**config.mk**
```make
export PLATFORM = ihp-sg13g2
export DESIGN_NAME = seg7_scan_ctrl
export DESIGN_NICKNAME = d
export VERILOG_FILES = /design/src/rtl/seg7_scan_ctrl.sv
export SDC_FILE = /design/constraint.sdc
export NUM_CORES = 1
export LEC_CHECK = 0
export BUFFER_PORTS_ARGS = -buffer_cell sg13g2_buf_2
export CORE_UTILIZATION = 40
export CTS_CLUSTER_SIZE = 4
export DETAILED_ROUTE_END_ITERATION = 12
export GPL_TIMING_DRIVEN = 1
export SLEW_MARGIN = 5
export SYNTH_ARGS = -nofsm -noshare
export SYNTH_HDL_FRONTEND = slang
export SYNTH_SLANG_ARGS = --single-unit
```
**constraint.sdc**
```tcl
create_clock -name clk -period 2.3 [get_ports clk]
set_clock_uncertainty 0.1 [all_clocks]
set_input_delay 0.345 -clock clk [delete_from_list [all_inputs] [get_ports clk]]
set_output_delay 0.345 -clock clk [all_outputs]
set_load 0.005 [all_outputs]
```
**src/rtl/seg7_scan_ctrl.sv**
```systemverilog
// ============================================================================
// Module      : seg7_scan_ctrl
// Description : Time-multiplexed scan controller for a common-anode 7-segment
//               display with blanking dead time and tear-free value loading.
// Revision    : 1.0 - initial release
// ============================================================================
`default_nettype none

module seg7_scan_ctrl #(
    parameter int NUM_DIGITS     = 4,
    parameter int ON_CYCLES      = 4000,
    parameter int BLANK_CYCLES   = 16,
    parameter int SEG_ACTIVE_LOW = 1,
    parameter int DIG_ACTIVE_LOW = 1
) (
    input  logic                      clk,
    input  logic                      rst,
    input  logic                      wr_valid,
    output logic                      wr_ready,
    input  logic [4*NUM_DIGITS-1:0]   wr_data,
    input  logic [NUM_DIGITS-1:0]     wr_dp,
    input  logic [NUM_DIGITS-1:0]     blank_mask,
    output logic [6:0]                seg_out,
    output logic                      dp_out,
    output logic [NUM_DIGITS-1:0]     dig_sel,
    output logic                      frame_done
);

    localparam int c_MAX_CYC = (ON_CYCLES > BLANK_CYCLES) ? ON_CYCLES : BLANK_CYCLES;
    localparam int c_TMR_W   = $clog2(c_MAX_CYC + 1);
    localparam int c_IDX_W   = $clog2(NUM_DIGITS);

    localparam logic [6:0]            c_SEG_XOR = (SEG_ACTIVE_LOW != 0) ? 7'h7F : 7'h00;
    localparam logic                  c_DP_XOR  = (SEG_ACTIVE_LOW != 0);
    localparam logic [NUM_DIGITS-1:0] c_DIG_XOR = (DIG_ACTIVE_LOW != 0) ? {NUM_DIGITS{1'b1}}
                                                                        : {NUM_DIGITS{1'b0}};

    typedef enum logic [0:0] {
        ST_BLANK = 1'b0,
        ST_DRIVE = 1'b1
    } state_t;

    state_t                  r_state;
    logic [c_IDX_W-1:0]      r_idx;
    logic [c_TMR_W-1:0]      r_timer;
    logic [4*NUM_DIGITS-1:0] r_disp_data;
    logic [NUM_DIGITS-1:0]   r_disp_dp;
    logic [4*NUM_DIGITS-1:0] r_shadow_data;
    logic [NUM_DIGITS-1:0]   r_shadow_dp;
    logic                    r_pending;
    logic                    r_wr_ready;
    logic                    r_frame_done;
    logic [6:0]              r_seg;
    logic                    r_dp;
    logic [NUM_DIGITS-1:0]   r_dig;

    logic                    w_blank_done;
    logic                    w_drive_done;
    logic                    w_idx_last;
    logic [c_IDX_W-1:0]      w_idx_next;
    logic                    w_copy;
    logic                    w_accept;
    logic [4*NUM_DIGITS-1:0] w_disp_data_nxt;
    logic [NUM_DIGITS-1:0]   w_disp_dp_nxt;
    logic                    w_drive_nxt;
    logic                    w_lit;
    logic [3:0]              w_nibble;
    logic                    w_dp_bit;
    logic                    w_mask_bit;
    logic [NUM_DIGITS-1:0]   w_onehot;
    logic [6:0]              w_seg_dec;

    assign w_blank_done = (r_state == ST_BLANK) && (r_timer == c_TMR_W'(BLANK_CYCLES - 1));
    assign w_drive_done = (r_state == ST_DRIVE) && (r_timer == c_TMR_W'(ON_CYCLES - 1));
    assign w_idx_last   = (r_idx == c_IDX_W'(NUM_DIGITS - 1));
    assign w_idx_next   = w_idx_last ? '0 : r_idx + c_IDX_W'(1);

    // The shadow only reaches the display at the start of digit 0, so a frame never tears.
    assign w_copy          = w_blank_done && (r_idx == '0) && r_pending;
    assign w_accept        = wr_valid && r_wr_ready;
    assign w_disp_data_nxt = w_copy ? r_shadow_data : r_disp_data;
    assign w_disp_dp_nxt   = w_copy ? r_shadow_dp   : r_disp_dp;

    // Outputs are registered, so they are computed from the state being entered.
    assign w_drive_nxt = w_blank_done || ((r_state == ST_DRIVE) && !w_drive_done);
    assign w_lit       = w_drive_nxt && !w_mask_bit;

    always_comb begin
        w_nibble   = 4'h0;
        w_dp_bit   = 1'b0;
        w_mask_bit = 1'b0;
        w_onehot   = '0;
        for (int i = 0; i < NUM_DIGITS; i++) begin
            if (r_idx == c_IDX_W'(i)) begin
                w_nibble    = w_disp_data_nxt[i*4 +: 4];
                w_dp_bit    = w_disp_dp_nxt[i];
                w_mask_bit  = blank_mask[i];
                w_onehot[i] = 1'b1;
            end
        end
    end

    always_comb begin
        w_seg_dec = 7'h00;
        case (w_nibble)
            4'h0: w_seg_dec = 7'h3F;
            4'h1: w_seg_dec = 7'h06;
            4'h2: w_seg_dec = 7'h5B;
            4'h3: w_seg_dec = 7'h4F;
            4'h4: w_seg_dec = 7'h66;
            4'h5: w_seg_dec = 7'h6D;
            4'h6: w_seg_dec = 7'h7D;
            4'h7: w_seg_dec = 7'h07;
            4'h8: w_seg_dec = 7'h7F;
            4'h9: w_seg_dec = 7'h6F;
            4'hA: w_seg_dec = 7'h77;
            4'hB: w_seg_dec = 7'h7C;
            4'hC: w_seg_dec = 7'h39;
            4'hD: w_seg_dec = 7'h5E;
            4'hE: w_seg_dec = 7'h79;
            default: w_seg_dec = 7'h71;
        endcase
    end

    always_ff @(posedge clk) begin
        if (rst) begin
            r_state       <= ST_BLANK;
            r_idx         <= '0;
            r_timer       <= '0;
            r_disp_data   <= '0;
            r_disp_dp     <= '0;
            r_shadow_data <= '0;
            r_shadow_dp   <= '0;
            r_pending     <= 1'b0;
            r_wr_ready    <= 1'b1;
            r_frame_done  <= 1'b0;
            r_seg         <= c_SEG_XOR;
            r_dp          <= c_DP_XOR;
            r_dig         <= c_DIG_XOR;
        end else begin
            case (r_state)
                ST_BLANK: begin
                    if (w_blank_done) begin
                        r_state <= ST_DRIVE;
                        r_timer <= '0;
                    end else begin
                        r_timer <= r_timer + c_TMR_W'(1);
                    end
                end
                ST_DRIVE: begin
                    if (w_drive_done) begin
                        r_state <= ST_BLANK;
                        r_timer <= '0;
                        r_idx   <= w_idx_next;
                    end else begin
                        r_timer <= r_timer + c_TMR_W'(1);
                    end
                end
                default: begin
                    r_state <= ST_BLANK;
                    r_timer <= '0;
                end
            endcase

            // A copy and an accept cannot coincide: accepting needs ready, which implies no pending.
            if (w_copy) begin
                r_disp_data <= r_shadow_data;
                r_disp_dp   <= r_shadow_dp;
                r_pending   <= 1'b0;
                r_wr_ready  <= 1'b1;
            end else if (w_accept) begin
                r_shadow_data <= wr_data;
                r_shadow_dp   <= wr_dp;
                r_pending     <= 1'b1;
                r_wr_ready    <= 1'b0;
            end

            r_frame_done <= w_drive_done && w_idx_last;
            r_seg        <= (w_lit ? w_seg_dec : 7'h00) ^ c_SEG_XOR;
            r_dp         <= (w_lit && w_dp_bit) ^ c_DP_XOR;
            r_dig        <= (w_lit ? w_onehot : {NUM_DIGITS{1'b0}}) ^ c_DIG_XOR;
        end
    end

    assign wr_ready   = r_wr_ready;
    assign frame_done = r_frame_done;
    assign seg_out    = r_seg;
    assign dp_out     = r_dp;
    assign dig_sel    = r_dig;

endmodule

`default_nettype wire
```
After elaboration in Yosys (flattened, before gate mapping)
Memories as Yosys holds them, arrays and structs flattened. Index checks and enable logic that the tools add are counted.

Register bits after elaboration: 70. Bits in read-only memories: 112. Input bits: 27. Output and inout bits: 14. Memories: 1.

Memories: (no name shown) (words 16, width 7, read ports 1, clocked after memory_dff 0, write ports 0, RTL line 105) `case (w_nibble)`.

Add/subtract/negate cells: 2. Equal/unequal tests: 5. Multiplexer cells: 27. Bitwise logic cells: 5. Reductions and logical operators: 16.

Operators with widths (number): 12-bit two-way mux (2); 4-bit two-way mux (6); 12-bit case mux with 2 select lines (1); 16-bit two-way mux (1); 1-bit two-way mux (14); 12-bit by 1-bit adder with 12-bit output (second input constant) (1); 12-bit == test (second input constant) (1); 12-bit by 4-bit == test with 1-bit output (second input constant) (1); 1-bit logical AND (9); 7-bit two-way mux (1); 7-bit NOT (1); 2-bit == test (second input constant) (2); 4-bit NOT (1); 2-bit AND reduction (2); 1-bit NOT (3); 2-bit by 1-bit adder with 2-bit output (second input constant) (1); 2-bit by 1-bit == test with 1-bit output (second input constant) (1); 1-bit zero test (2); 2-bit zero test (1); 2-bit two-way mux (1); 1-bit case mux with 2 select lines (1); 2-bit OR reduction (1); 1-bit logical OR (1).

Longest topological paths before layout
Gate-level depths: netlist of run 1. An unclocked memory read counts as a cell.

Depth after elaboration: 12. Mapped depth: 9. Gate-level depth less buffers: 7.

Least setup slack after synthesis of run 1
OpenSTA, ideal clock, no wires.

Path type: register to register. From: register r_timer[1]. To: register r_seg[3] (netlist: seg_out[3]). Library setup time: 0.127 ns. Arrival: 1.253 ns. Path slack: 0.819 ns. Cell stages (with the launch flop): 10. Buffers on the path: 2. Clock period less this slack: 1.481 ns. Path through: dfrbpq_1 > nand4_1 > or4_1 > buf_4 > o21ai_1 > and3_1 > buf_4 > and2_1 > a221oi_1 > o21ai_1.

Cells in the longest elaborated chain, start to end: 12. Elaborated cells on any way between the ends: 18.

RTL lines: start, declared (RTL line 45) `logic [c_TMR_W-1:0] r_timer;`; start signal, assigned (RTL line 147) `r_timer <= r_timer + c_TMR_W'(1);`; start signal, assigned (RTL line 156) `r_timer <= r_timer + c_TMR_W'(1);`; 12-bit by 4-bit == test with 1-bit output (RTL line 73) `assign w_blank_done = (r_state == ST_BLANK) && (r_timer == c_TMR_W'(BLANK_CYCLES - 1));`; 1-bit logical AND (RTL line 73); 1-bit logical AND (2 in a row) (RTL line 79) `assign w_copy = w_blank_done && (r_idx == '0) && r_pending;`; 16-bit two-way mux; 4-bit two-way mux (4 in a row) (RTL line 94) `if (r_idx == c_IDX_W'(i)) begin`; memory 16 x 7 bit; 7-bit two-way mux * (RTL line 179) `r_seg <= (w_lit ? w_seg_dec : 7'h00) ^ c_SEG_XOR;`; 7-bit NOT (no line) *; end signal, assigned (RTL line 137) `r_seg <= c_SEG_XOR;`; end signal, assigned (RTL line 179); end, declared (RTL line 53) `logic [6:0] r_seg;`.

Mark *: on every way between the ends. The rest lies on a longest branch, timed or not. A chain may end at the register's enable or synchronous reset.

Worst setup path in the final report of run 1
From: register r_timer[1]. To: register r_shadow_data[6].

Cells in the longest elaborated chain, start to end: 6.

RTL lines: 12-bit by 4-bit == test with 1-bit output (RTL line 73); 1-bit logical AND (RTL line 73); 1-bit logical AND (2 in a row) (RTL line 79); 1-bit NOT (no line); 2-bit AND reduction (no line); end signal, assigned (RTL line 172) `r_shadow_data <= wr_data;`; end, declared (RTL line 48) `logic [4*NUM_DIGITS-1:0] r_shadow_data;`.

Every way passes these cells.

==> results.md, run 1 <==
* Outcome: complete, but fails checks
* Failing checks: max-fanout violations
* Layout cell share with drive strength beyond 1 at 13.3%
* Tot Pwr at 2.61 mW
* Relative slew slack at 84.7%
* Fin area at 7360 µm²
* Max VDD drop at 0.00725 V
* GRT Util Overall at 5.86%
* Final hold vios at 0
* Arrival time worst endpoint at 1960 ps
* Leakage power at 500 nW
* Synth top area share at 56.4%
* Slew at the pin closest to its max-slew limit at 383 ps
* Clock transition at the registers of the reported paths at 30 ps
* DIE WIDTH at 158 µm
* Number of CTS-inserted buffers at 17
* Starting Density at 40.9%
* Largest stage delay, worst path at 320 ps
* Tcrit/Tclk final at 80.3%
* Most common cell on crit path: nand3_1
* 1st-iter DRT viols at 175
* Placement Cell Area at 6910 µm²
* CP Class: reg -> reg
* Synth area leader: dfrbpq_1
* DR WL Metal3 at 4550 µm
* Highest Clock Rate at 542 MHz
* Worst Path Max Fanout at 8
* Max_cap viols at 0
* Die Ht at 158 µm
* IO Port Bufs at 40
* Synth unique cells at 32
* Skew-Pair Late Insertion Delay at 340 ps
* Compound-gate portion of the synthesized area at 9.63%
* Wire per inst at 20.2 µm
* Endpoints failing setup at 0
* DP Cell Count at 461
* Simple-gate share of the synthesized area at 23.9%
* DR vias/cell at 5.39
* CP Data Required Time at 2410 ps
* Post-route minimum period at 1850 ps
* Ports at 41
* Post-Route WL at 9850 µm
* Largest family of logic cells by synthesized area: simple AND/OR/NAND/NOR gates
* CP bufs+invs at 1
* Netlist Area Pre-Place at 6080 µm²
* Row count at 32
* XOR/XNOR Fraction of Synth Area at 3.34%
* Post-Layout Cell Count at 488
* Fin worst setup slack at 454 ps
* CTS tree: built
* Routed Metal2 length at 5070 µm
* Crit start category: register
* Initial antenna violation count at 0
* WL Metal4 at 240 µm
* Remaining Overflow, GRT at 0
* Max Slew Vio Count at 0
* Ranking of synthesized cells by area: dfrbpq_1, nand2_1, a21oi_1, nor2_1, xnor2_1
* Die area at 25100 µm²
* Area of the core at 14900 µm²
* Global-route wire length before repair at 16300 µm
* Drt drc at 0
* Maximum clock insertion buffer count at 2
* # hold bufs at CTS at 0
* N_taps at 0
* Setup Fix Bufs, Post-CTS at 0
* Power per cell area at 354 nW/µm²
* CP top delay family: simple AND/OR/NAND/NOR gates
* TNS Setup at 0 ps
* Slowest-stage cell, CP: nand3_1
* Hold slack final at 76.3 ps
* Cells after synthesis at 352
* First-pass DRT Iterations at 4
* Layout overhead on the synthesized area at 20.9%
* Worst min path class: in -> reg
* CTS sink cnt at 70
* Clock Root Buffer: buf_4
* Critical Path End Type: register
* #FFs+latches synth at 70
* # resized after CTS at 0
* H-tree depth at 4
* Nets at 507
* Multiplexer share of the synthesized area at 3.04%
* Finished Core Util at 49.5%
* Cell chain of the critical path: nand4_1 > nor4_2 > nand3_1 > nand3_1 > buf_1 > nand2_1 > a21oi_1
* Post-Syn Area per Cell at 17.3 µm²
* Vias in the first global route at 2819
* RD Place Congestion at 0.487
* ANT cells at 0
* Final ANT Viol Nets at 0
* RSZ-0062 raised after global routing: false
* Via Count at 2629
* Max-fanout violation count at 1
* Pre-CTS setup slack at 483 ps
* Hpwl dp at 7530 µm
* Yosys warns at 1
* Largest net degree at the start of global routing at 17
* Sequential-to-total area share from yosys stat at 56.4%
==> cell usage in the layout, fill, tap and decap left out, types with 11 or more instances in the layout <==
| cell type | instances |
|---|---|
| a21oi_1 | 45 |
| buf_1 | 20 |
| buf_2 | 41 |
| buf_8 | 16 |
| dfrbpq_1 | 70 |
| inv_1 | 15 |
| nand2_1 | 86 |
| nand3_1 | 11 |
| nor2_1 | 21 |
| o21ai_1 | 12 |
| tiehi | 70 |
==> power by group <==
part	switching, mW	internal, mW
Sequential	0.0120	1.65
Clock	0.340	0.537
Combinational	0.0443	0.0267
==> path summary, 6_finish.rpt <==
kind                                      start  slack [ps]          endpoint  cells past startpoint
worst max-delay path                 r_timer[1]         450  r_shadow_data[6]                      7
worst min-delay path                 wr_data[9]          80  r_shadow_data[9]                      3
worst max register to register       r_timer[1]         450  r_shadow_data[6]                      7
worst min register to register  r_disp_data[11]         200   r_disp_data[11]                      2
==> area by class of cell <==
| cell class | count | area [µm²] |
|---|---|---|
| sequential | 70 | 3430 |
| timing repair buffer | 61 | 517 |
| clock inverter | 10 | 54.4 |
| clock buffer | 17 | 392 |
| multi-input combinational | 255 | 2430 |
| inverter | 5 | 27.2 |
| fill | 874 | 7510 |
| tie | 70 | 508 |
==> cells by family after synthesis <==
| logic type | Yosys count |
|---|---|
| AOI/OAI and AO/OA | 63 |
| and+or+nand+nor | 170 |
| muxes | 8 |
| DFF | 70 |
| other | 1 |
| buffers and inverters | 26 |
| xor gates and xnor gates | 14 |
==> per-layer routing <==
metal | global-route usage [%] | part of all wire (%)
Metal2 | 14.7 | 51
Metal3 | 9.32 | 46
Metal4 | 0 | 2.4
Metal5 | 0 | 0
==> registers in the layout, summed over array words and instances, names as in the netlist <==
name / flops
r_disp_dp: 4
dp_out: 1
seg_out: 7
r_idx: 2
r_state: 1
r_shadow_dp: 4
r_disp_data: 16
r_timer: 12
frame_done: 1
r_pending: 1
r_shadow_data: 16
wr_ready: 1
dig_sel: 4
==> cell usage after synthesis <==
master	count
buf_4	2
nor3_1	7
nor2_2	3
nand3_1	11
dfrbpq_1	70
and2_1	7
xnor2_1	8
nand4_1	7
nand3b_1	2
buf_8	1
o21ai_1	12
inv_1	5
and3_1	5
xor2_1	6
a22oi_1	5
mux2_1	6
a221oi_1	1
buf_1	13
nand2_1	86
or3_1	1
a21oi_1	45
nor2b_2	1
tiehi	1
buf_2	5
mux4_1	2
nor4_2	3
nand2b_1	6
nor2_1	21
or2_1	3
or4_1	2
nor2b_1	4
and4_1	1
==> worst register-to-register path: cells and delay by family, from the launching register on <==
kind | cells | stage delay [ps]
simple gates | 5 | 1110
flops | 1 | 230
compound gates | 1 | 70
buf+inv | 1 | 210
Power figures use the tool's default switching activity.
==> inputs of run 2 (changes only) <==
- clock period: 2.3 -> 1.83 ns (I/O delays scaled with it)
==> run 2 against run 1 <==
  * The run still ends with max-fanout violations unresolved
  * Largest cell class unchanged
  * Count of clock-buffer cells in the layout unchanged
  * Power up 27%
  * Critical path type unchanged
  * Critical path depth up 4
  * Via count up 6.4%
  * Clock power up 26%
  * Largest power group unchanged
==> results.md, run 2 (same netlist as run 1, synthesis figures left out) <==
* Layout overhead on the synthesized area at 28.3%
* First-pass DRT Iterations at 4
* Vias in the first global route at 2858
* Post-Route WL at 10400 µm
* Largest stage delay, worst path at 230 ps
* Critical Path End Type: register
* ANT cells at 0
* Final hold vios at 0
* Stages on the worst setup path at 11
* CP bufs+invs at 4
* DIE WIDTH at 158 µm
* Reg2reg end: seg_out[1]
* Number of CTS-inserted buffers at 17
* Remaining Overflow, GRT at 0
* Max VDD drop at 0.00324 V
* Reg2reg path depth at 11
* Arrival time worst endpoint at 1800 ps
* Start point of the critical path: r_timer[1]
* Skew-Pair Late Insertion Delay at 340 ps
* Relative slew slack at 89.8%
* Worst r2r src: r_timer[1]
* N_taps at 0
* Most common cell after layout, fill and taps aside: nand2_1
* CTS tree: built
* TNS Setup at 0 ps
* Post-route minimum period at 1690 ps
* Wire per inst at 20.0 µm
* Slew at the pin closest to its max-slew limit at 255 ps
* CP Class: reg -> reg
* Crit start category: register
* Biggest regs: r_disp_data: 16 flops, r_shadow_data: 16 flops, r_timer: 12 flops
* Row count at 32
* Maximum clock insertion buffer count at 2
* Clock transition at the registers of the reported paths at 30 ps
* DR vias/cell at 5.38
* Worst min path class: in -> reg
* Via Count at 2796
* Failing checks: max-fanout violations
* GRT Util Overall at 5.99%
* Largest net degree at the start of global routing at 17
* Initial antenna violation count at 0
* Die area at 25100 µm²
* Clock Root Buffer: buf_4
* CP Data Required Time at 1930 ps
* H-tree depth at 4
* Worst Path Max Fanout at 5
* Starting Density at 40.9%
* CP top delay family: simple AND/OR/NAND/NOR gates
* Hold slack final at 16.9 ps
* IO Port Bufs at 40
* Drt drc at 0
* Endpoints failing setup at 0
* 1st-iter DRT viols at 133
* RD Place Congestion at 0.489
* Max Slew Vio Count at 0
* Layout cell share with drive strength beyond 1 at 13.7%
* Reg2reg setup slack at 140 ps
* Final ANT Viol Nets at 0
* Slowest-stage cell, CP: dfrbpq_1
* Max-fanout violation count at 1
* Max_cap viols at 0
* CTS sink cnt at 70
* Area of the core at 14900 µm²
* Global-route wire length before repair at 16600 µm
* Crit path to: seg_out[1]
* Highest Clock Rate at 590 MHz
* Fill count at 839
* Outcome: complete, but fails checks
* Hpwl dp at 7570 µm
* Ports at 41
* Power per cell area at 424 nW/µm²
* RSZ-0062 raised after global routing: false
* Tcrit/Tclk final at 92.6%
* Die Ht at 158 µm
* Nets at 539
* Cell chain of the critical path: nand4_1 > buf_2 > nor4_2 > buf_1 > nand4_1 > nand3_1 > buf_4 > buf_1 > nor3_1 > o21ai_1 > nand3_1
* Leakage power at 479 nW
* Commonest cells after routing, fill and taps aside: nand2_1, dfrbpq_1, tiehi
run 2: worst min-delay path: cells and delay by family:
kind	cells	cell delay (ps)
buf+inv	1	60
simple gates	1	40
compound gates	1	50
run 2: repair_timing:
item,4_1_cts,5_1_grt
hold buffers,9,7
setup buffers,0,11
setup endpoints to repair,0,29
resized for setup,0,0
hold endpoints to repair,9,7
run 2: power breakdown:
part           switching [mW]  internal, mW
logic                  0.0610        0.0572
registers              0.0151          2.07
clock network           0.430         0.675
total                   0.506          2.80
run 2: per-stage QoR:
step / power [mW] / instance area [µm²] / util (%) / cells / worst slack, ps
after floorplan: 2.15 / 6580 / - / 421 / 349
after global placement: 2.20 / 6980 / 46.9 / 466 / 176
after detailed placement: 2.20 / 6980 / 46.9 / 466 / 77.9
after CTS: 3.32 / 7570 / 50.9 / 502 / 60.4
after global routing: 3.42 / 7800 / 52.5 / 520 / 31.1
final: 3.31 / 7800 / 52.5 / 520 / 136
run 2: area by class of cell:
| class | instances | area [µm²] | share of cell area, % |
|---|---|---|---|
| sequential | 70 | 3430 | 43.9 |
| clock inverter | 10 | 54.4 | 0.698 |
| tie | 70 | 508 | 6.51 |
| multi-input combinational | 255 | 2430 | 31.1 |
| clock buffer | 17 | 392 | 5.02 |
| timing repair buffer | 93 | 965 | 12.4 |
| inverter | 5 | 27.2 | 0.349 |
run 2: worst min-delay path by stage:
stage	startpoint	to	depth (start not counted)
2_1_floorplan	r_pending	r_pending	2
3_3_place_gp	r_pending	r_pending	2
3_5_place_dp	r_pending	r_pending	2
4_1_cts	wr_data[6]	r_shadow_data[6]	3
5_1_grt	wr_data[4]	r_shadow_data[4]	3
6_report	wr_dp[0]	r_shadow_dp[0]	3
run 2: layer usage:
| layer | track usage [%] | wire, µm | vias up |
|---|---|---|---|
| Metal4 | 0.0916 | 197 | 0 |
| Metal5 | 0 | 0 | - |
| Metal3 | 9.92 | 4610 | 54 |
| Metal1 | - | - | 1505 |
| Metal2 | 14.4 | 5580 | 1237 |
==> inputs of run 3 (changes only) <==
- BUFFER_PORTS_ARGS: -buffer_cell sg13g2_buf_2 -> unset
- CTS_CLUSTER_SIZE: 4 -> 5
- DONT_BUFFER_PORTS: unset -> 1
==> run 3 against run 2 <==
  * Critical endpoint is now seg_out[3]
  * The run still ends with max-fanout violations unresolved
  * Worst setup slack got worse by 15 ps
  * Design area decreased by 3.0%
  * Die area unchanged
  * Largest cell class unchanged
==> results.md, run 3 (same netlist as run 1, synthesis figures left out) <==
* First-pass DRT Iterations at 4
* Layout overhead on the synthesized area at 24.4%
* CP Data Required Time at 1930 ps
* Hold Startpoint: rst
* Die Ht at 158 µm
* Post-route minimum period at 1710 ps
* Relative slew slack at 90.2%
* Max VDD drop at 0.00654 V
* Nets at 510
* DP Cell Count at 416
* Initial antenna violation count at 0
* 1st-iter DRT viols at 171
* Post-Route WL at 10700 µm
* Die area at 25100 µm²
* Area of the core at 14900 µm²
* Ports at 41
* Slowest-stage cell, CP: or4_1
* Number of CTS-inserted buffers at 17
* CP Class: reg -> reg
* Leakage power at 495 nW
* Layout cell share with drive strength beyond 1 at 7.33%
* Slew at the pin closest to its max-slew limit at 245 ps
* CTS sink cnt at 70
* Arrival time worst endpoint at 1810 ps
* Drt drc at 0
* Row count at 32
* Largest stage delay, worst path at 260 ps
* Tcrit/Tclk final at 93.4%
* Biggest regs: r_disp_data: 16 flops, r_shadow_data: 16 flops, r_timer: 12 flops
* Final ANT Viol Nets at 0
* Power per cell area at 435 nW/µm²
* Post-Layout Cell Count at 491
* Outcome: complete, but fails checks
* TNS Setup at 0 ps
* CP bufs+invs at 1
* CTS tree: built
* Global-route wire length before repair at 16400 µm
* Most common cell on crit path: o21ai_1
* Clock Root Buffer: buf_4
* Clock transition at the registers of the reported paths at 30 ps
* Largest net degree at the start of global routing at 53
* Cell chain of the critical path: nand4_1 > buf_1 > or4_1 > o21ai_1 > and3_2 > and2_1 > a221oi_1 > o21ai_1
* GRT Util Overall at 5.87%
* H-tree depth at 4
* Fill count at 839
* Vias in the first global route at 2736
* Critical Path End Type: register
* Skew-Pair Late Insertion Delay at 340 ps
* Routed Metal2 length at 5850 µm
* Worst min path class: in -> reg
* Most common cell after layout, fill and taps aside: nand2_1
* Hold slack final at 53.7 ps
* Remaining Overflow, GRT at 0
* IO Port Bufs at 0
* Max Slew Vio Count at 0
* Starting Density at 40.9%
* Max-fanout violation count at 1
* Worst Path Max Fanout at 6
* Max_cap viols at 0
* DIE WIDTH at 158 µm
* RD Place Congestion at 0.485
* Hpwl dp at 7270 µm
* RSZ-0062 raised after global routing: false
* Highest Clock Rate at 585 MHz
* Tot Pwr at 3.29 mW
* DR WL Metal3 at 4690 µm
* Wire per inst at 21.7 µm
* Via Count at 2643
* ANT cells at 0
* Crit start category: register
* Final hold vios at 0
* CP top delay family: simple AND/OR/NAND/NOR gates
* Failing checks: max-fanout violations
* Top sig layer: Metal4
* Worst r2r src: r_timer[0]
* Commonest cells after routing, fill and taps aside: nand2_1, dfrbpq_1, tiehi
* Start point of the critical path: r_timer[0]
* Endpoints failing setup at 0
* Maximum clock insertion buffer count at 2
* N_taps at 0
* WL Metal4 at 128 µm
* DR vias/cell at 5.38
-- run 3: changes by cell type in the layout (fill, tap and decap cells not counted) --
cell | previous run | this run
buf_1 | 30 | 33
and3_2 | 0 | 2
nor2b_1 | 4 | 3
and3_1 | 5 | 3
buf_2 | 41 | 4
dlygate4sd3_1 | 16 | 22
nor2b_2 | 1 | 2
buf_8 | 19 | 18
-- run 3: through the flow --
stage               util, %  worst slack [ps]  area [µm²]
floorplan                 -               349        6580
global placement       44.0               114        6540
detailed placement     44.0              23.5        6540
CTS                    49.4              6.08        7350
global route           50.9              12.9        7570
finish                 50.9               121        7570
-- run 3: routing by layer --
layer / vias to the layer above / global-route usage, %
Metal2: 1164 / 14.5
Metal3: 33 / 9.49
Metal5: - / 0
Metal4: 0 / 0
Metal1: 1446 / -
-- run 3: worst paths after layout --
kind                              endpoint  slack, ps  cells past startpoint
worst min-delay path            r_timer[7]         50                      2
worst max-delay path            seg_out[3]        120                      8
worst min register to register   r_pending        190                      2
worst max register to register  seg_out[3]        120                      8
-- run 3: power by group --
group	switching, mW	internal [mW]
sequential	0.0157	2.07
clock	0.425	0.675
combinational	0.0591	0.0499
-- run 3: layout make-up --
type	count	area [µm²]	share of cell area (%)
Sequential cell	70	3430	45.3
Multi-Input combinational cell	255	2430	32.1
Timing Repair Buffer	64	726	9.59
Tie cell	70	508	6.71
Clock buffer	17	392	5.18
Clock inverter	10	54.4	0.719
Inverter	5	27.2	0.360
-- run 3: what timing repair did --
action                                  4_1_cts  5_1_grt
endpoints found under the hold margin        52        0
setup buffers                                 0       18
endpoints found under the setup margin        0       23
resized for setup                             0        3
hold buffers                                 22        0
